<file path="src/rtl/uart_tx_arbiter.sv">
// Round-robin arbiter sharing one uart_tx among NUM_REQ byte requesters,
// with an inter-frame guard gap and a watchdog on the transmitter's done.
module uart_tx_arbiter #(
    parameter int NUM_REQ      = 4,
    parameter int GAP_CLKS     = 2,
    parameter int TIMEOUT_CLKS = 4096
) (
    input  logic                       i_Clock,
    input  logic                       i_Rst_L,
    input  logic [NUM_REQ-1:0]         i_Req,
    input  logic [8*NUM_REQ-1:0]       i_Req_Byte,
    output logic [NUM_REQ-1:0]         o_Ack,
    output logic [NUM_REQ-1:0]         o_Done,
    output logic                       o_Err,
    output logic                       o_Busy,
    output logic [$clog2(NUM_REQ)-1:0] o_Grant_Idx,
    output logic                       o_Tx_DV,
    output logic [7:0]                 o_Tx_Byte,
    input  logic                       i_Tx_Done
);

    localparam int IDX_W = $clog2(NUM_REQ);
    localparam int WD_W  = (TIMEOUT_CLKS > 2) ? $clog2(TIMEOUT_CLKS) : 1;
    localparam int GAP_W = (GAP_CLKS > 0) ? $clog2(GAP_CLKS + 1) : 1;

    localparam logic [IDX_W-1:0] IDX_LAST = IDX_W'(NUM_REQ - 1);
    localparam logic [WD_W-1:0]  WD_LAST  = WD_W'(TIMEOUT_CLKS - 1);
    localparam logic [GAP_W-1:0] GAP_LAST = GAP_W'((GAP_CLKS > 0) ? GAP_CLKS - 1 : 0);

    typedef enum logic [1:0] {
        S_IDLE      = 2'd0,
        S_WAIT_DONE = 2'd1,
        S_GAP       = 2'd2
    } state_t;

    localparam state_t S_AFTER = (GAP_CLKS > 0) ? S_GAP : S_IDLE;

    state_t             r_state;
    logic [WD_W-1:0]    r_wd;
    logic [GAP_W-1:0]   r_gap;
    logic [IDX_W-1:0]   r_grant;
    logic [NUM_REQ-1:0] r_ack;
    logic [NUM_REQ-1:0] r_done;
    logic               r_err;
    logic               r_dv;
    logic [7:0]         r_byte;

    logic [7:0]         w_bytes [NUM_REQ];
    logic               w_any;
    logic [IDX_W-1:0]   w_win;
    int                 w_pos;

    for (genvar g = 0; g < NUM_REQ; g++) begin : g_unpack
        assign w_bytes[g] = i_Req_Byte[8*g +: 8];
    end

    // Handshake: i_Req[k] is a level held with a stable byte until o_Ack[k]
    // pulses for one clock; the byte is captured on that same edge.
    always_comb begin
        w_any = 1'b0;
        w_win = r_grant;
        w_pos = 0;
        for (int k = 1; k <= NUM_REQ; k++) begin
            w_pos = (int'(r_grant) + k) % NUM_REQ;
            if (!w_any && i_Req[IDX_W'(w_pos)]) begin
                w_any = 1'b1;
                w_win = IDX_W'(w_pos);
            end
        end
    end

    always_ff @(posedge i_Clock) begin
        if (!i_Rst_L) begin
            r_state <= S_IDLE;
            r_grant <= IDX_LAST;
            r_wd    <= '0;
            r_gap   <= '0;
            r_ack   <= '0;
            r_done  <= '0;
            r_err   <= 1'b0;
            r_dv    <= 1'b0;
            r_byte  <= '0;
        end else begin
            r_ack  <= '0;
            r_done <= '0;
            r_err  <= 1'b0;
            r_dv   <= 1'b0;
            case (r_state)
                S_IDLE: begin
                    if (w_any) begin
                        r_byte       <= w_bytes[w_win];
                        r_dv         <= 1'b1;
                        r_ack[w_win] <= 1'b1;
                        r_grant      <= w_win;
                        r_wd         <= '0;
                        r_state      <= S_WAIT_DONE;
                    end
                end
                S_WAIT_DONE: begin
                    // Done is checked first so it wins over a coincident timeout.
                    if (i_Tx_Done) begin
                        r_done[r_grant] <= 1'b1;
                        r_gap           <= '0;
                        r_state         <= S_AFTER;
                    end else if (r_wd == WD_LAST) begin
                        r_err   <= 1'b1;
                        r_gap   <= '0;
                        r_state <= S_AFTER;
                    end else begin
                        r_wd <= r_wd + WD_W'(1);
                    end
                end
                S_GAP: begin
                    if (r_gap == GAP_LAST) begin
                        r_state <= S_IDLE;
                    end else begin
                        r_gap <= r_gap + GAP_W'(1);
                    end
                end
                default: r_state <= S_IDLE;
            endcase
        end
    end

    assign o_Ack       = r_ack;
    assign o_Done      = r_done;
    assign o_Err       = r_err;
    assign o_Busy      = (r_state != S_IDLE);
    assign o_Grant_Idx = r_grant;
    assign o_Tx_DV     = r_dv;
    assign o_Tx_Byte   = r_byte;

endmodule
</file>
<file path="config.mk">
export PLATFORM = ihp-sg13g2
export DESIGN_NAME = uart_tx_arbiter
export DESIGN_NICKNAME = d
export VERILOG_FILES = /design/src/rtl/uart_tx_arbiter.sv
export SDC_FILE = /design/constraint.sdc
export NUM_CORES = 1
export LEC_CHECK = 0
export BUFFER_PORTS_ARGS = -buffer_cell sg13g2_buf_2
export CELL_PAD_IN_SITES_DETAIL_PLACEMENT = 1
export CELL_PAD_IN_SITES_GLOBAL_PLACEMENT = 2
export CORE_MARGIN = 25
export CORE_UTILIZATION = 31
export DETAILED_ROUTE_END_ITERATION = 12
export PLACE_DENSITY = 0.78
export SETUP_SLACK_MARGIN = 0.5
export SYNTH_ARGS = -nofsm -noshare
export SYNTH_HDL_FRONTEND = slang
export SYNTH_SLANG_ARGS = --single-unit
</file>
<file path="constraint.sdc">
create_clock -name i_Clock -period 1.4 [get_ports i_Clock]
set_clock_uncertainty 0.2 [all_clocks]
set_input_delay 0.07 -clock i_Clock [delete_from_list [all_inputs] [get_ports i_Clock]]
set_output_delay 0.07 -clock i_Clock [all_outputs]
set_load 0.005 [all_outputs]
</file>
==> flow_summary.yaml, run 1 <==
placement:
  dp_hpwl_um: 10700
  port-buffer-count: 59
  dp_cells: 491
  routabilityCongestion: 0.492
cts:
  clkTransAtPathRegs_ps: 50
  cts_inserted_buffers: 9
  cts_buffer_depth: 2
  root_buffer: "buf_4"
  cts-hold-fix-buffers: 3
  clkLatencyLatePin_ps: 230
  cts_tree: "done"
  htree_levels: 3
  cts.sinks: 36
status:
  outcome: "finished, violations left"
  violations: "hold timing"
logic_synthesis:
  yosysTopAreaCell: "dfrbpq_1"
  avgSynthCellArea_um2: 13.5
  synth_top_cells_by_count: "53 x a21oi_1, 36 x dfrbpq_1, 35 x nor4_1"
  ys_ff_latch: 36
  synth_cell_types: 28
  yosys_warnings: 1
  ys_seq_area_share_pct: 37.3
  yosysTopAreaCellShare_pct: 37.3
  synth.area.top_cells: "dfrbpq_1 37%, a21oi_1 10%, nor4_1 8.1%"
  synth_most_common_cell: "a21oi_1"
  synth_flop_cell: "dfrbpq_1"
  syn-instance-count: 350
  synthesis.area_um2: 4730
cells_and_area:
  fin_cells: 540
  diodes: 0
  final_layout_size_suffix_gt1_share_pct: 29.3
  seq_area_um2: 1780
  fin_nets: 574
  syn_to_final_growth_pct: 45.9
  nFillCells: 1098
  multi_input_area_um2: 2770
sta:
  slew_viol_final: 0
  fin_crit_sh_pct: 97.6
  fin_crit_ps: 1370
  drv_fanout: 0
  rsz0062_at_grt: "yes"
  max_clock_freq_mhz: 732
  setup_viol: 0
  hold_ws_ps: -94.5
  relSlewSlack_pct: 91.1
  finalHoldViolCount: 13
  worstMarginPinSlew_ps: 223
setup_path:
  r2r_cells: 8
  crit_path_start_kind: "flip-flop"
  cp_max_fo: 4
  end_kind: "flip-flop"
  critPathArrivalTime_ps: 1260
  critical_path_required_ps: 1300
  crit_type: "flip-flop to flip-flop"
global_route:
  track_usage_pct: 5.98
  grt-ovfl-total: 0
  grt_pass1_vias: 3315
  grt_pass1_wl_um: 21200
  antenna_found_initial: 0
  grt_max_degree: 9
route:
  post_drt_wl_per_cell_um: 25.6
  drc: 0
  viasPerCell: 5.65
  drtIter0Drc: 119
  vias: 3052
  dr.pass1.iters: 4
  wl_um: 13800
  postRouteAntennaNets: 0
pwr:
  cellLeakagePower_nw: 484
  p_per_area_nw_per_um2: 428
  ir_worst_vdd_mv: 11.5
die:
  dieHeight_um: 174
  ios: 60
  start_util_pct: 31.8
  rows: 32
  dieArea_um2: 30100
  core_um2: 14900
  num_tap_cells: 0
  fp.dieW_um: 174
hold_path:
  min_path_cells: 3
  min_path_type: "input port to flip-flop"
job:
  cap_viol_max_count: 0
[sequential cells by signal (all words and copies together), names as in the netlist]
name         count
r_wd            12
o_Tx_Byte        8
o_Ack            4
o_Done           4
o_Grant_Idx      2
r_gap            2
r_state          2
o_Err            1
o_Tx_DV          1
[path summary, 6_finish.rpt]
| kind | start | end | slack [ps] |
|---|---|---|---|
| hold / removal | i_Rst_L | o_Tx_Byte[2]$_SDFFE_PN0P_ | -90 |
| setup / recovery | r_wd[3]$_SDFFE_PN0P_ | r_wd[8]$_SDFFE_PN0P_ | 30 |
| setup reg to reg | r_wd[3]$_SDFFE_PN0P_ | r_wd[8]$_SDFFE_PN0P_ | 30 |
| hold reg to reg | o_Tx_Byte[6]$_SDFFE_PN0P_ | o_Tx_Byte[6]$_SDFFE_PN0P_ | 90 |
[final cells by class]
cell class	instances	area share, %
Clock buffer	12	2.21
Clock inverter	4	0.316
Inverter	24	2.34
Multi-Input combinational cell	258	40.1
Sequential cell	36	25.8
Tie cell	36	3.79
Timing Repair Buffer	170	25.4
[layout by cell type (no fill, tap or decap), drive strengths merged, types with 5 or more instances in the layout]
master	n
a21oi	54
or2	5
buf	179
nand2	31
tiehi	36
inv	28
o21ai	22
nor2	16
nand3	12
and4	19
dfrbpq	36
nor4	35
mux2	10
nand4	7
nand2b	22
nor3	12
[power breakdown]
part	internal, mW	switching [mW]
combinational	0.470	0.433
clock	0.268	0.265
sequential	1.48	0.0312
[worst max-delay path, cell delays in order, from the launching register on]
cell and delay, ps:
dfrbpq_2 190, buf_1 70, buf_2 80, nand4_1 150, buf_2 130, nor3_2 160, nor2_1 60, o21ai_1 110
a21oi_1 90
[through the flow]
step | area [um2] | utilization, % | setup WS [ps] | TNS [ps] | power (mW)
floorplan | 5050 | - | -4.39 | -25.6 | 1.96
global placement | 6010 | 40.4 | -32.6 | -39.8 | 2.24
detailed placement | 6010 | 40.4 | -56.6 | -335 | 2.26
CTS | 6580 | 44.3 | 38.4 | 0 | 2.87
global route | 6900 | 46.4 | -32.6 | -163 | 3.11
finish | 6900 | 46.4 | 33.7 | 0 | 2.95
[timing repair]
action / CTS / global route
setup buffers: 18 / 12
endpoints found under the setup margin: 38 / 39
resized for setup: 35 / 37
pin swaps: 16 / 18
hold endpoints to repair: 24 / 14
[kinds of logic (layout without fill, tap and decap cells)]
family	after synthesis	after routing	synth area share (%)
AO/OA/AOI/OAI	79	79	15.5
buffers and inverters	55	210	8.44
flip-flops	36	36	37.3
multiplexers	10	10	3.84
other	1	36	0.153
AND/OR/NAND/NOR	169	169	34.8
[routing by layer]
metal	up-vias	GRT usage, %	routed length [um]
Metal1	1625	-	-
Metal5	-	0	0
Metal3	27	9.78	6170
Metal2	1400	14.7	7530
Metal4	0	0	108
(Power assumes the default switching activity.)
==> run 2: changes to the inputs <==
- PLACE_DENSITY: 0.78 -> 0.85
- SLEW_MARGIN: default -> 20
==> flow_summary.yaml, run 2 (synthesis results as in run 1) <==
status:
  outcome: "finished, violations left"
  violations: "hold timing"
sta:
  setup_viol: 0
  finalHoldViolCount: 14
  drv_fanout: 0
  slew_viol_final: 0
  max_clock_freq_mhz: 729
  fin_crit_sh_pct: 98.0
  rsz0062_at_grt: "yes"
  fin_crit_ps: 1370
  relSlewSlack_pct: 85.9
  worstMarginPinSlew_ps: 355
  hold_ws_ps: -74.5
  fin_tns_setup_ps: 0
pwr:
  ir_worst_vdd_mv: 8.64
  total_power_mw: 3.04
  p_per_area_nw_per_um2: 417
  cellLeakagePower_nw: 459
hold_path:
  min_path_type: "input port to flip-flop"
die:
  fp.dieW_um: 174
  rows: 32
  dieArea_um2: 30100
  ios: 60
  core_um2: 14900
  num_tap_cells: 0
  dieHeight_um: 174
  start_util_pct: 31.8
cts:
  cts.sinks: 36
  root_buffer: "buf_4"
  cts_tree: "done"
  cts_buffer_depth: 2
  clkTransAtPathRegs_ps: 40
  htree_levels: 3
  clkLatencyLatePin_ps: 230
  cts_inserted_buffers: 9
placement:
  port-buffer-count: 59
  routabilityCongestion: 0.501
  placed_area_um2: 5930
  dp_cells: 482
  dp_hpwl_um: 10600
setup_path:
  critPathArrivalTime_ps: 1280
  cpLargestDelayFamily: "simple AND/OR/NAND/NOR gates"
  critPathMaxStageDelay_ps: 200
  r2r_setup_slack_ps: 30
  crit_type: "flip-flop to flip-flop"
  path_cells: "and4_1 > nand4_1 > buf_2 > a21oi_2 > buf_1 > mux2_1 > and2_1"
  end_kind: "flip-flop"
  cp_num_buf_inv: 2
  cp_max_fo: 5
  critical_path_required_ps: 1310
  crit_path_start_kind: "flip-flop"
  crit_slowest_cell: "and4_1"
cells_and_area:
  design_area_um2: 7290
  nFillCells: 1089
  top_register: "r_wd"
  diodes: 0
  fin_nets: 582
  final_layout_size_suffix_gt1_share_pct: 33.5
  layout_commonest_cell: "buf_2"
  mostFrequentLayoutCells: "79 x buf_2, 67 x buf_1, 47 x a21oi_1"
  syn_to_final_growth_pct: 54.0
  fin_cells: 547
  largest_register_ffs: 12
global_route:
  track_usage_pct: 6.29
  grt_pass1_vias: 3273
  grt_pass1_wl_um: 22100
  antenna_found_initial: 0
  grt_max_degree: 9
  grt-ovfl-total: 0
route:
  wirelength_metal2_um: 8200
  dr.pass1.iters: 4
  drc: 0
  drtIter0Drc: 189
  metal3WireLength_um: 6490
  post_drt_wl_per_cell_um: 27.2
  postRouteAntennaNets: 0
  viasPerCell: 5.63
  vias: 3079
  routed-wl-metal4_um: 194
  wl_um: 14900
job:
  cap_viol_max_count: 0
-- run 2: power breakdown --
| part | switching [mW] | internal (mW) | total (mW) |
|---|---|---|---|
| Clock | 0.263 | 0.260 | 0.523 |
| Sequential | 0.0313 | 1.48 | 1.52 |
| Combinational | 0.475 | 0.524 | 0.999 |
-- run 2: area by class of cell --
class                           instances  area [um2]  share of cell area, %
Sequential cell                        36        1780                   24.4
Timing Repair Buffer                  178        1940                   26.6
Clock buffer                           11         145                   1.99
Clock inverter                          4        21.8                  0.299
Multi-Input combinational cell        258        2980                   40.9
Tie cell                               36         261                   3.59
Inverter                               24         161                   2.22
-- run 2: timing repair --
action | CTS | global route
hold buffers | 3 | 2
gates resized for setup | 65 | 39
hold endpoints to repair | 29 | 17
setup buffers | 32 | 13
setup endpoints to repair | 38 | 38
pin swaps | 18 | 18
-- run 2: final timing paths --
kind | startpoint | to | depth (start not counted)
min | i_Rst_L | o_Tx_DV$_SDFF_PN0_ | 4
min reg2reg | o_Tx_Byte[4]$_SDFFE_PN0P_ | o_Tx_Byte[4]$_SDFFE_PN0P_ | 2
max reg2reg | r_wd[1]$_SDFFE_PN0P_ | r_wd[0]$_SDFFE_PN0P_ | 7
max | r_wd[1]$_SDFFE_PN0P_ | r_wd[0]$_SDFFE_PN0P_ | 7
-- run 2: metrics by stage --
step / setup WS (ps) / utilization, %
finish: 27.9 / 49.0
global route: -43.0 / 49.0
CTS: 47.5 / 46.3
detailed placement: -40.2 / 39.9
global placement: 16.2 / 39.9
floorplan: -4.39 / -
-- run 2: routing by layer --
layer	global-route usage, %	share of wire [%]
Metal2	15.8	55
Metal5	0	0
Metal3	10.0	44
Metal4	0	1.3
-- run 2: worst reg2reg max path, stage delays in order, from the launching register on --
cell and delay, ps:
dfrbpq_2 190, and4_1 200, nand4_1 110, buf_2 110
a21oi_2 140, buf_1 110, mux2_1 90, and2_1 100
==> run 3: changes to the inputs <==
- CORE_UTILIZATION: 31 -> 37
- PLACE_DENSITY: 0.85 -> 0.95
- SETUP_SLACK_MARGIN: 0.5 -> 0.1
- clock period: 1.4 -> 1.58 ns (I/O delays scaled with it)
==> flow_summary.yaml, run 3 (synthesis results as in run 1) <==
pwr:
  seqPwrFrac_pct: 55.8
  p_per_area_nw_per_um2: 395
  p_sw_mw: 0.582
  clock_power_share_pct: 18.0
  p_comb_share_pct: 26.2
  cellLeakagePower_nw: 363
  swShare_pct: 24.1
  total_power_mw: 2.42
  intPower_mw: 1.83
  ir_worst_vdd_mv: 9.12
setup_path:
  cpLargestDelayFamily: "simple AND/OR/NAND/NOR gates"
  crit_path_start_kind: "flip-flop"
  cp_num_buf_inv: 2
  r2r_cells: 7
  path_cells: "and4_1 > nand4_1 > buf_2 > a21oi_2 > buf_8 > o21ai_1 > a21oi_1"
  critical_path_required_ps: 1470
  critPathMaxStageDelay_ps: 230
  crit_type: "flip-flop to flip-flop"
  crit_slowest_cell: "dfrbpq_1"
  r2r_setup_slack_ps: 170
  critPathArrivalTime_ps: 1310
  r2r-start: "r_wd[9]$_SDFFE_PN0P_"
  cp_max_fo: 5
  r2r-end: "r_wd[5]$_SDFFE_PN0P_"
  end_kind: "flip-flop"
cells_and_area:
  syn_to_final_growth_pct: 29.3
  fin_nets: 523
  diodes: 0
  finish.utilization_pct: 49.7
  top_register: "r_wd"
  layout_commonest_cell: "buf_2"
  final_layout_size_suffix_gt1_share_pct: 21.8
  nFillCells: 929
  mostFrequentLayoutCells: "66 x buf_2, 53 x a21oi_1, 41 x buf_1"
  largest_register_ffs: 12
sta:
  drv_fanout: 0
  fin_crit_ps: 1410
  max_clock_freq_mhz: 709
  rsz0062_at_grt: "yes"
  timing.final.ws_setup_ps: 169
  relSlewSlack_pct: 88.9
  finalHoldViolCount: 0
  setup_viol: 0
  slew_viol_final: 0
  worstMarginPinSlew_ps: 277
  fin_crit_sh_pct: 89.3
  fin_tns_setup_ps: 0
global_route:
  grt_max_degree: 9
  grt_pass1_vias: 3030
  antenna_found_initial: 0
  grt_pass1_wl_um: 19900
  track_usage_pct: 6.51
  grt-ovfl-total: 0
route:
  drtIter0Drc: 157
  metal3WireLength_um: 5310
  postRouteAntennaNets: 0
  viasPerCell: 6.10
  wl_um: 12900
  dr.pass1.iters: 5
  routed-wl-metal4_um: 243
  wirelength_metal2_um: 7350
  drc: 0
  post_drt_wl_per_cell_um: 26.6
  vias: 2964
cts:
  htree_levels: 3
  cts_inserted_buffers: 9
  root_buffer: "buf_4"
  cts.sinks: 36
  cts_tree: "done"
  cts_buffer_depth: 2
  clkTransAtPathRegs_ps: 40
  clkLatencyLatePin_ps: 230
die:
  core_um2: 12300
  dieHeight_um: 163
  rows: 29
  fp.dieW_um: 163
  num_tap_cells: 0
  dieArea_um2: 26600
  ios: 60
  start_util_pct: 38.4
hold_path:
  min_to: "r_wd[11]$_SDFFE_PN0P_"
  hold_start: "i_Req[0]"
  min_path_cells: 4
  min_path_type: "input port to flip-flop"
status:
  outcome: "finished, final reports clean"
placement:
  pre_cts_ws_ps: 52.3
  dp_hpwl_um: 10300
  port-buffer-count: 59
  routabilityCongestion: 0.495
job:
  cap_viol_max_count: 0
run 3: changes by cell type in the layout (fill, tap and decap cells not counted), sizes merged:
| cell | delta |
|---|---|
| buf | -58 |
| dlygate4sd3 | -3 |
run 3: repair_timing:
item / 4_1_cts / 5_1_grt
setup endpoints to repair: 8 / 22
hold buffers: 2 / 0
endpoints found under the hold margin: 15 / 0
gates resized for setup: 1 / 23
pin swaps: 1 / 1
setup buffers: 1 / 2
run 3: cell type report:
class / instances / area, um2 / share of cell area [%]
inverter: 24 / 131 / 2.14
tie: 36 / 261 / 4.27
timing repair buffer: 119 / 1140 / 18.6
clock buffer: 9 / 131 / 2.14
sequential: 36 / 1770 / 29.0
multi-input combinational: 258 / 2660 / 43.5
clock inverter: 4 / 21.8 / 0.356
run 3: power by group through the flow:
stage	Sequential [mW]	Combinational, mW	Clock [mW]
4_1_cts	1.35	0.602	0.450
3_5_place_dp	1.36	0.595	0
3_3_place_gp	1.36	0.577	0
2_1_floorplan	1.35	0.367	0
6_report	1.35	0.634	0.434
5_1_grt	1.35	0.701	0.487
run 3: per-layer routing:
layer / global-route usage, % / vias to the layer above / part of all wire [%]
Metal4: 0 / 0 / 1.9
Metal3: 9.50 / 51 / 41
Metal2: 17.5 / 1399 / 57
Metal5: 0 / - / 0
Metal1: - / 1514 / -
run 3: worst max path at each step:
| stage | startpoint | to | cells past startpoint | slack, ps |
|---|---|---|---|---|
| after CTS | r_state[1]$_SDFFE_PN0P_ | r_wd[5]$_SDFFE_PN0P_ | 5 | 80 |
| after detailed placement | r_wd[0]$_SDFFE_PN0P_ | r_wd[5]$_SDFFE_PN0P_ | 6 | 50 |
| final | r_wd[9]$_SDFFE_PN0P_ | r_wd[5]$_SDFFE_PN0P_ | 7 | 170 |
| after global routing | r_wd[9]$_SDFFE_PN0P_ | r_wd[3]$_SDFFE_PN0P_ | 7 | 70 |
| after global placement | r_wd[1]$_SDFFE_PN0P_ | r_wd[4]$_SDFFE_PN0P_ | 6 | 110 |
| after floorplan | o_Grant_Idx[0]$_SDFFE_PN1P_ | o_Tx_Byte[3]$_SDFFE_PN0P_ | 7 | 140 |
run 3: worst register-to-register path, delay by kind of cell (launching register included):
family,cells,stage delay [ps]
AO/OA/AOI/OAI,3,300
buffers and inverters,2,230
flip-flops,1,230
AND/OR/NAND/NOR,2,320
run 3: metrics by stage:
step | hold WS, ps | cells | cell area (um2)
global route | 55.6 | 486 | 6120
global placement | 74.1 | 468 | 5760
CTS | 41.4 | 484 | 5970
finish | 39.1 | 486 | 6120
floorplan | -60.3 | 385 | 4980
detailed placement | 80.2 | 468 | 5760
